--- src/rtl/fetch_unit.sv ---
// Instruction-fetch stage: boots the PC from a two-word reset vector, then assembles short
// (one word) and long (word + immediate) instructions into a registered IF/ID output.
module fetch_unit #(
  parameter int unsigned ADDR_W   = 32,
  parameter int unsigned WORD_W   = 16,
  parameter int unsigned VEC_ADDR = 0,
  parameter int unsigned LONG_BIT = 15
) (
  input  logic              clk_i,
  input  logic              rst_i,
  input  logic              stall_i,
  input  logic              redirect_i,
  input  logic [ADDR_W-1:0] redirect_pc_i,
  input  logic [WORD_W-1:0] mem_data_i,
  output logic [ADDR_W-1:0] mem_addr_o,
  output logic              mem_rd_o,
  output logic [WORD_W-1:0] instr_o,
  output logic [WORD_W-1:0] imm_o,
  output logic              instr_valid_o,
  output logic [ADDR_W-1:0] instr_pc_o,
  output logic [ADDR_W-1:0] pc_next_o
);

  typedef enum logic [1:0] {StVec0, StVec1, StFetch, StFetchImm} state_e;

  state_e              state_q, state_d;
  logic [ADDR_W-1:0]   pc_q, pc_d;
  logic [WORD_W-1:0]   lat_q, lat_d;
  logic [ADDR_W-1:0]   lat_pc_q, lat_pc_d;
  logic [WORD_W-1:0]   instr_q, instr_d;
  logic [WORD_W-1:0]   imm_q, imm_d;
  logic [ADDR_W-1:0]   instr_pc_q, instr_pc_d;
  logic [ADDR_W-1:0]   pc_next_q, pc_next_d;
  logic                valid_q, valid_d;

  logic [ADDR_W-1:0]   pc_inc;
  logic [2*WORD_W-1:0] vec_word;

  assign pc_inc   = pc_q + ADDR_W'(1);
  assign vec_word = {mem_data_i, lat_q};

  always_comb begin
    state_d    = state_q;
    pc_d       = pc_q;
    lat_d      = lat_q;
    lat_pc_d   = lat_pc_q;
    instr_d    = instr_q;
    imm_d      = imm_q;
    instr_pc_d = instr_pc_q;
    pc_next_d  = pc_next_q;
    valid_d    = 1'b0;
    mem_rd_o   = 1'b1;
    mem_addr_o = pc_q;

    unique case (state_q)
      StVec0: begin
        mem_addr_o = ADDR_W'(VEC_ADDR);
        lat_d      = mem_data_i;
        state_d    = StVec1;
      end
      StVec1: begin
        mem_addr_o = ADDR_W'(VEC_ADDR + 1);
        pc_d       = ADDR_W'(vec_word);
        state_d    = StFetch;
      end
      StFetch, StFetchImm: begin
        if (redirect_i) begin
          // Any half-assembled long instruction and this cycle's word are dropped.
          pc_d    = redirect_pc_i;
          state_d = StFetch;
        end else if (stall_i) begin
          mem_rd_o = 1'b0;
          valid_d  = valid_q;
        end else if (state_q == StFetch && mem_data_i[LONG_BIT]) begin
          lat_d    = mem_data_i;
          lat_pc_d = pc_q;
          pc_d     = pc_inc;
          state_d  = StFetchImm;
        end else if (state_q == StFetch) begin
          instr_d    = mem_data_i;
          imm_d      = '0;
          instr_pc_d = pc_q;
          pc_next_d  = pc_inc;
          valid_d    = 1'b1;
          pc_d       = pc_inc;
        end else begin
          instr_d    = lat_q;
          imm_d      = mem_data_i;
          instr_pc_d = lat_pc_q;
          pc_next_d  = pc_inc;
          valid_d    = 1'b1;
          pc_d       = pc_inc;
          state_d    = StFetch;
        end
      end
      default: state_d = StVec0;
    endcase
  end

  always_ff @(posedge clk_i or posedge rst_i) begin
    if (rst_i) begin
      state_q    <= StVec0;
      pc_q       <= '0;
      lat_q      <= '0;
      lat_pc_q   <= '0;
      instr_q    <= '0;
      imm_q      <= '0;
      instr_pc_q <= '0;
      pc_next_q  <= '0;
      valid_q    <= 1'b0;
    end else begin
      state_q    <= state_d;
      pc_q       <= pc_d;
      lat_q      <= lat_d;
      lat_pc_q   <= lat_pc_d;
      instr_q    <= instr_d;
      imm_q      <= imm_d;
      instr_pc_q <= instr_pc_d;
      pc_next_q  <= pc_next_d;
      valid_q    <= valid_d;
    end
  end

  assign instr_o       = instr_q;
  assign imm_o         = imm_q;
  assign instr_pc_o    = instr_pc_q;
  assign pc_next_o     = pc_next_q;
  assign instr_valid_o = valid_q;

endmodule

--- config.mk ---
export PLATFORM = asap7
export DESIGN_NAME = fetch_unit
export DESIGN_NICKNAME = d
export VERILOG_FILES = /design/src/rtl/fetch_unit.sv
export SDC_FILE = /design/constraint.sdc
export NUM_CORES = 1
export LEC_CHECK = 0
export CAP_MARGIN = 0
export CORE_ASPECT_RATIO = 0.75
export CORE_UTILIZATION = 40
export CORNER = TC
export DETAILED_ROUTE_END_ITERATION = 8
export DONT_BUFFER_PORTS = 1
export SYNTH_ARGS = -nofsm -noshare
export SYNTH_HDL_FRONTEND = slang
export SYNTH_SLANG_ARGS = --single-unit
--- constraint.sdc ---
# times in ps, capacitances in fF
create_clock -name clk_i -period 1731 [get_ports clk_i]
set_input_delay 259.65 -clock clk_i [delete_from_list [all_inputs] [get_ports clk_i]]
set_output_delay 259.65 -clock clk_i [all_outputs]
set_load 1 [all_outputs]
==> flow_metrics.env, run 1 <==
export IMPL_status="complete, no violations"
export IMPL_synth_distinct_cells=35
export IMPL_p_leak_nw=101
export IMPL_worstSkewPairLatency_ps=81
export IMPL_gp_congestion=0.574
export IMPL_area_growth_pct=9.41
export IMPL_vdd_ir_drop_max_mv=1.62
export IMPL_cp_slowest_cell="NOR2x1"
export IMPL_die_area_um2=437
export IMPL_finalSetupTns_ps=0
export IMPL_cts_max_level=4
export IMPL_synth_top_area_cell="DFFASRHQNx1"
export IMPL_ff2ff_path_depth=6
export IMPL_setup_viol=0
export IMPL_drive_gt1_share_pct=20.9
export IMPL_clock_sinks=179
export IMPL_worstPathArrival_ps=450
export IMPL_synth_most_common_cell="DFFASRHQNx1"
export IMPL_slowest_delay_ps=64
export IMPL_ff2ff_setup_slack_ps=1256
export IMPL_drv_slew=0
export IMPL_initial_core_util_pct=40.5
export IMPL_nets=1203
export IMPL_synth_top_area_share_pct=47.6
export IMPL_grt_pass1_vias=8530
export IMPL_rsz0062_at_grt="no"
export IMPL_startpoint="redirect_i"
export IMPL_grt_overflow=0
export IMPL_hp_class="reg -> reg"
export IMPL_yosysSeqAreaShare_pct=47.6
export IMPL_drcViolationCount=0
export IMPL_cts_resized_gates=0
export IMPL_synth_commonest_cells="179 x DFFASRHQNx1, 148 x INVx1, 132 x AO21x1"
export IMPL_crit_end="mem_rd_o"
export IMPL_num_fill_cells=1753
export IMPL_yosysWarnings=1
export IMPL_io_pins=182
export IMPL_dr_first_iter_drc_count=279
export IMPL_finalClockSkew_ps=6.78
export IMPL_cp_start_kind="input port"
export IMPL_cts_setup_buffers=0
export IMPL_vias=10200
export IMPL_via_per_inst=7.96
export IMPL_coreArea_um2=353
export IMPL_antenna_cells=0
export IMPL_fmax_ghz=1.41
export IMPL_clk_pin_slew_ps=16
export IMPL_worstSetupPathType="in -> out"
export IMPL_async_reset_ff_share_pct=100
export IMPL_die_w_um=23.8
export IMPL_die_h_um=18.4
export IMPL_ant_nets=0
export IMPL_synth_seq_cells=179
export IMPL_cts_tree="done"
export IMPL_cp_end_kind="output pin"
export IMPL_maxCapViolations=0
export IMPL_grt_usage_pct=10.2
export IMPL_netlist_area_um2=143
export IMPL_grt_pass1_wl_mm=5.43
export IMPL_hold_buffers=0
export IMPL_whs_ps=56.4
export IMPL_path_buf_inv=1
export IMPL_wl_per_cell_um=2.90
export IMPL_port_buffers=0
export IMPL_powerDensity_mw_per_mm2=2660
export IMPL_dp_hpwl_mm=2.61
export IMPL_finalWirelength_mm=3.72
export IMPL_first_pass_iters=4
export IMPL_cp_num_cells=3
export IMPL_grt_max_degree=124
export IMPL_cp_max_fo=32
export IMPL_r2r_start="state_q[1]"
export IMPL_tightest_slew_ps=281
export IMPL_ys_flop_type="DFFASRHQNx1"
export IMPL_synth_cells=1026
export IMPL_synth_area_leaders="DFFASRHQNx1 48%, AO21x1 8.1%, NAND2x1 6.4%, OA211x2 5.7%, OA21x2 5.0%"
export IMPL_synth_avg_cell_area_um2=0.139
export IMPL_crit_family="simple AND/OR/NAND/NOR gates"
export IMPL_critPathRequiredTime_ps=1471
export IMPL_timing_rr_end="instr_pc_o[19]"
export IMPL_fin_crit_sh_pct=41.0
export IMPL_fp_row_count=60
export IMPL_cts_buffers_inserted=17
export IMPL_clock_root_buffer="BUFx8"
export IMPL_hold_viol=0
export IMPL_clock_path_buffers=2
export IMPL_slew_headroom_pct=12.3
export IMPL_crit_chain="NOR2x1, AND2x2, INVx1"
export IMPL_fin_crit_ps=710
==> cells by family after synthesis <==
logic type	synth area share, %
buffers and inverters	8.89
other	0.0307
and+or+nand+nor	16.6
xor gates and xnor gates	2.14
AOI/OAI and AO/OA	24.7
DFF	47.6
==> metrics by stage <==
step | std cells | instance area [µm²] | setup slack (ps) | total power, W | util [%]
detailed placement | 1251 | 149 | 1046 | 0.000286 | 42.2
CTS | 1282 | 156 | 1046 | 0.000416 | 44.2
finish | 1283 | 156 | 1021 | 0.000415 | 44.3
global route | 1283 | 156 | 1024 | 0.000428 | 44.3
floorplan | 1204 | 150 | 983 | 0.000273 | -
global placement | 1251 | 149 | 1052 | 0.000285 | 42.2
==> state kept, by name (all words and copies together), names as in the netlist <==
register,flops
lat_q,16
state_q,2
pc_q,32
instr_pc_o,32
instr_valid_o,1
pc_next_o,32
lat_pc_q,32
imm_o,16
instr_o,16
==> final cells by class <==
| cell class | instances | area [µm²] | share of cell area, % |
|---|---|---|---|
| flip-flops and latches | 179 | 67.9 | 43.5 |
| well taps | 120 | 3.50 | 2.24 |
| tie cells | 179 | 7.83 | 5.02 |
| repair buffers | 10 | 1.34 | 0.859 |
| clock inverters | 10 | 0.875 | 0.560 |
| inverters | 148 | 6.52 | 4.17 |
| clock buffers | 21 | 6.09 | 3.90 |
| multi-input cells | 616 | 62.1 | 39.8 |
==> routing by layer <==
metal	track usage [%]	part of all wire [%]	wire length (µm)
M2	25.1	39	1470
M3	17.4	43	1600
M4	5.03	13	479
M5	3.13	4.6	172
M6	0	0	0
M7	0	0	0
==> worst min path at each step <==
stage | from | endpoint | slack, ps | cells past startpoint
after CTS | pc_next_o[27] | pc_next_o[27] | 57 | 1
after global routing | pc_next_o[27] | pc_next_o[27] | 58 | 1
after global placement | pc_next_o[13] | pc_next_o[13] | 56 | 1
after detailed placement | pc_next_o[27] | pc_next_o[27] | 57 | 1
final | pc_next_o[27] | pc_next_o[27] | 56 | 1
after floorplan | pc_next_o[15] | pc_next_o[15] | 55 | 1
==> report_power, final <==
group,internal (W),switching [W],total (W)
Combinational,0.0000499,0.0000565,0.000106
Sequential,0.000153,0.0000245,0.000177
Clock,0.0000771,0.0000537,0.000131
Total,0.000280,0.000135,0.000415
==> worst register-to-register path, stage by stage (launching register included) <==
cell	delay (ps)
DFFASRHQNx1	67
NOR2x1	70
AND2x2	70
OA21x2	80
BUFx3	89
OA211x2	61
AO21x1	16
==> cell usage in the layout, fill, tap and decap left out, drive strengths merged, types with 3 or more instances in the layout <==
| master | netlist | routed |
|---|---|---|
| AND2 | 24 | 24 |
| AND3 | 31 | 31 |
| AND4 | 3 | 3 |
| AO21 | 132 | 132 |
| AO22 | 10 | 10 |
| AO221 | 7 | 7 |
| AO32 | 3 | 3 |
| AOI21 | 8 | 8 |
| AOI211 | 4 | 4 |
| BUF | 82 | 31 |
| DFFASRHQN | 179 | 179 |
| INV | 148 | 158 |
| NAND2 | 105 | 105 |
| NOR2 | 40 | 40 |
| NOR3 | 4 | 4 |
| OA21 | 70 | 70 |
| OA211 | 70 | 70 |
| OA22 | 3 | 3 |
| OAI21 | 17 | 17 |
| OAI22 | 5 | 5 |
| OR2 | 11 | 11 |
| OR3 | 24 | 24 |
| OR4 | 15 | 15 |
| OR5 | 6 | 6 |
| TIEHI | 1 | 179 |
| XNOR2 | 18 | 18 |
(Power assumes the default switching activity.)
==> inputs of run 2 (changes only) <==
Clock period 1731 ps to 680 ps, I/O delays scaled along.
==> flow_metrics.env, run 2 (synthesis gave the netlist of run 1 again) <==
export IMPL_status="complete, no violations"
export IMPL_setup_viol=0
export IMPL_drv_slew=0
export IMPL_ant_nets=0
export IMPL_maxCapViolations=0
export IMPL_cts_max_level=4
export IMPL_fp_row_count=60
export IMPL_pre_cts_slack_ps=189
export IMPL_dp_hpwl_mm=2.65
export IMPL_vias=10200
export IMPL_drive_gt1_share_pct=20.9
export IMPL_cts_buffers_inserted=17
export IMPL_fin_ws_ps=212
export IMPL_tightest_slew_ps=300
export IMPL_clock_sinks=179
export IMPL_cp_start_kind="flip-flop"
export IMPL_powerDensity_mw_per_mm2=6780
export IMPL_die_h_um=18.4
export IMPL_worstSetupPathType="reg -> reg"
export IMPL_clock_path_buffers=2
export IMPL_grt_pass1_wl_mm=5.42
export IMPL_cp_end_kind="flip-flop"
export IMPL_cts_resized_gates=0
export IMPL_grt_overflow=0
export IMPL_post_route_util_pct=44.3
export IMPL_rsz0062_at_grt="no"
export IMPL_design_area_um2=156
export IMPL_p_leak_nw=101
export IMPL_post_dp_cell_area_um2=149
export IMPL_clock_root_buffer="BUFx8"
export IMPL_finalClockSkew_ps=7.20
export IMPL_whs_ps=15.5
export IMPL_coreArea_um2=353
export IMPL_grt_usage_pct=10.2
export IMPL_nets=1203
export IMPL_cts_setup_buffers=0
export IMPL_gp_congestion=0.581
export IMPL_die_area_um2=437
export IMPL_mostFrequentLayoutCells="179 x DFFASRHQNx1, 179 x TIEHIx1, 147 x INVx1"
export IMPL_critPathRequiredTime_ps=738
export IMPL_hold_viol=0
export IMPL_area_growth_pct=9.38
export IMPL_clk_pin_slew_ps=14
export IMPL_die_w_um=23.8
export IMPL_worstPathArrival_ps=526
export IMPL_worstSkewPairLatency_ps=80
export IMPL_first_pass_iters=4
export IMPL_grt_pass1_vias=8567
export IMPL_finalWirelength_mm=3.73
export IMPL_startpoint="state_q[1]"
export IMPL_hp_class="in -> async"
export IMPL_via_per_inst=7.91
export IMPL_initial_core_util_pct=40.5
export IMPL_port_buffers=0
export IMPL_fmax_ghz=2.13
export IMPL_vdd_ir_drop_max_mv=3.17
export IMPL_grt_max_degree=102
export IMPL_hold_buffers=0
export IMPL_num_fill_cells=1856
export IMPL_fin_crit_sh_pct=68.9
export IMPL_drcViolationCount=0
export IMPL_io_pins=182
export IMPL_fin_crit_ps=468
export IMPL_finalSetupTns_ps=0
export IMPL_antenna_cells=0
export IMPL_slew_headroom_pct=6.24
export IMPL_r2r_start="state_q[1]"
export IMPL_cts_tree="done"
export IMPL_dr_first_iter_drc_count=262
export IMPL_cp_max_fo=61
export IMPL_wl_per_cell_um=2.91
run 2: cell types whose count changed in the layout (fill, tap and decap cells not counted):
cell	before	now
INVx5	3	1
INVx3	5	4
BUFx10	3	5
BUFx24	1	0
BUFx6f	2	3
BUFx8	2	3
BUFx2	0	2
INVx6	1	0
BUFx3	7	6
run 2: final timing paths:
kind / end / slack (ps) / cells past startpoint
setup / recovery: lat_pc_q[24] / 212 / 7
hold / removal: instr_pc_o[9] / 16 / 1
min in group clk_i: pc_q[6] / 28 / 2
max in group asynchronous: instr_o[3] / 486 / 2
setup reg to reg: lat_pc_q[24] / 212 / 7
hold reg to reg: pc_next_o[27] / 56 / 1
run 2: layout make-up:
type	count	area, µm²	share of cell area [%]
clock buffer	25	6.62	4.24
clock inverter	6	0.481	0.308
inverter	148	6.52	4.18
multi-input combinational	616	62.1	39.8
sequential	179	67.9	43.5
tap	120	3.50	2.24
tie	179	7.83	5.02
timing repair buffer	10	1.17	0.747
run 2: metal layers:
layer | wire length [µm] | vias up | GRT usage, %
M1 | - | 3495 | -
M2 | 1480 | 5766 | 25.2
M3 | 1610 | 737 | 17.6
M4 | 468 | 152 | 4.99
M5 | 167 | 2 | 2.95
M6 | 1 | 0 | 0
M7 | 0 | - | 0
run 2: where the power goes:
part	switching, W	leakage, nW	internal, W
sequential	0.0000630	31.6	0.000389
combinational	0.000143	58.7	0.000127
clock	0.000130	10.8	0.000207
run 2: worst max-delay path, stage by stage (launching register included):
cell	delay, ps
DFFASRHQNx1	63
BUFx3	86
INVx1	41
NAND2x1	19
OR4x1	82
BUFx6f	46
NAND2x1	33
OA21x2	26
run 2: metrics by stage:
stage	instances	total power, W
6_report	1283	0.00106
5_1_grt	1283	0.00109
3_3_place_gp	1252	0.000726
2_1_floorplan	1204	0.000695
3_5_place_dp	1252	0.000729
4_1_cts	1283	0.00106
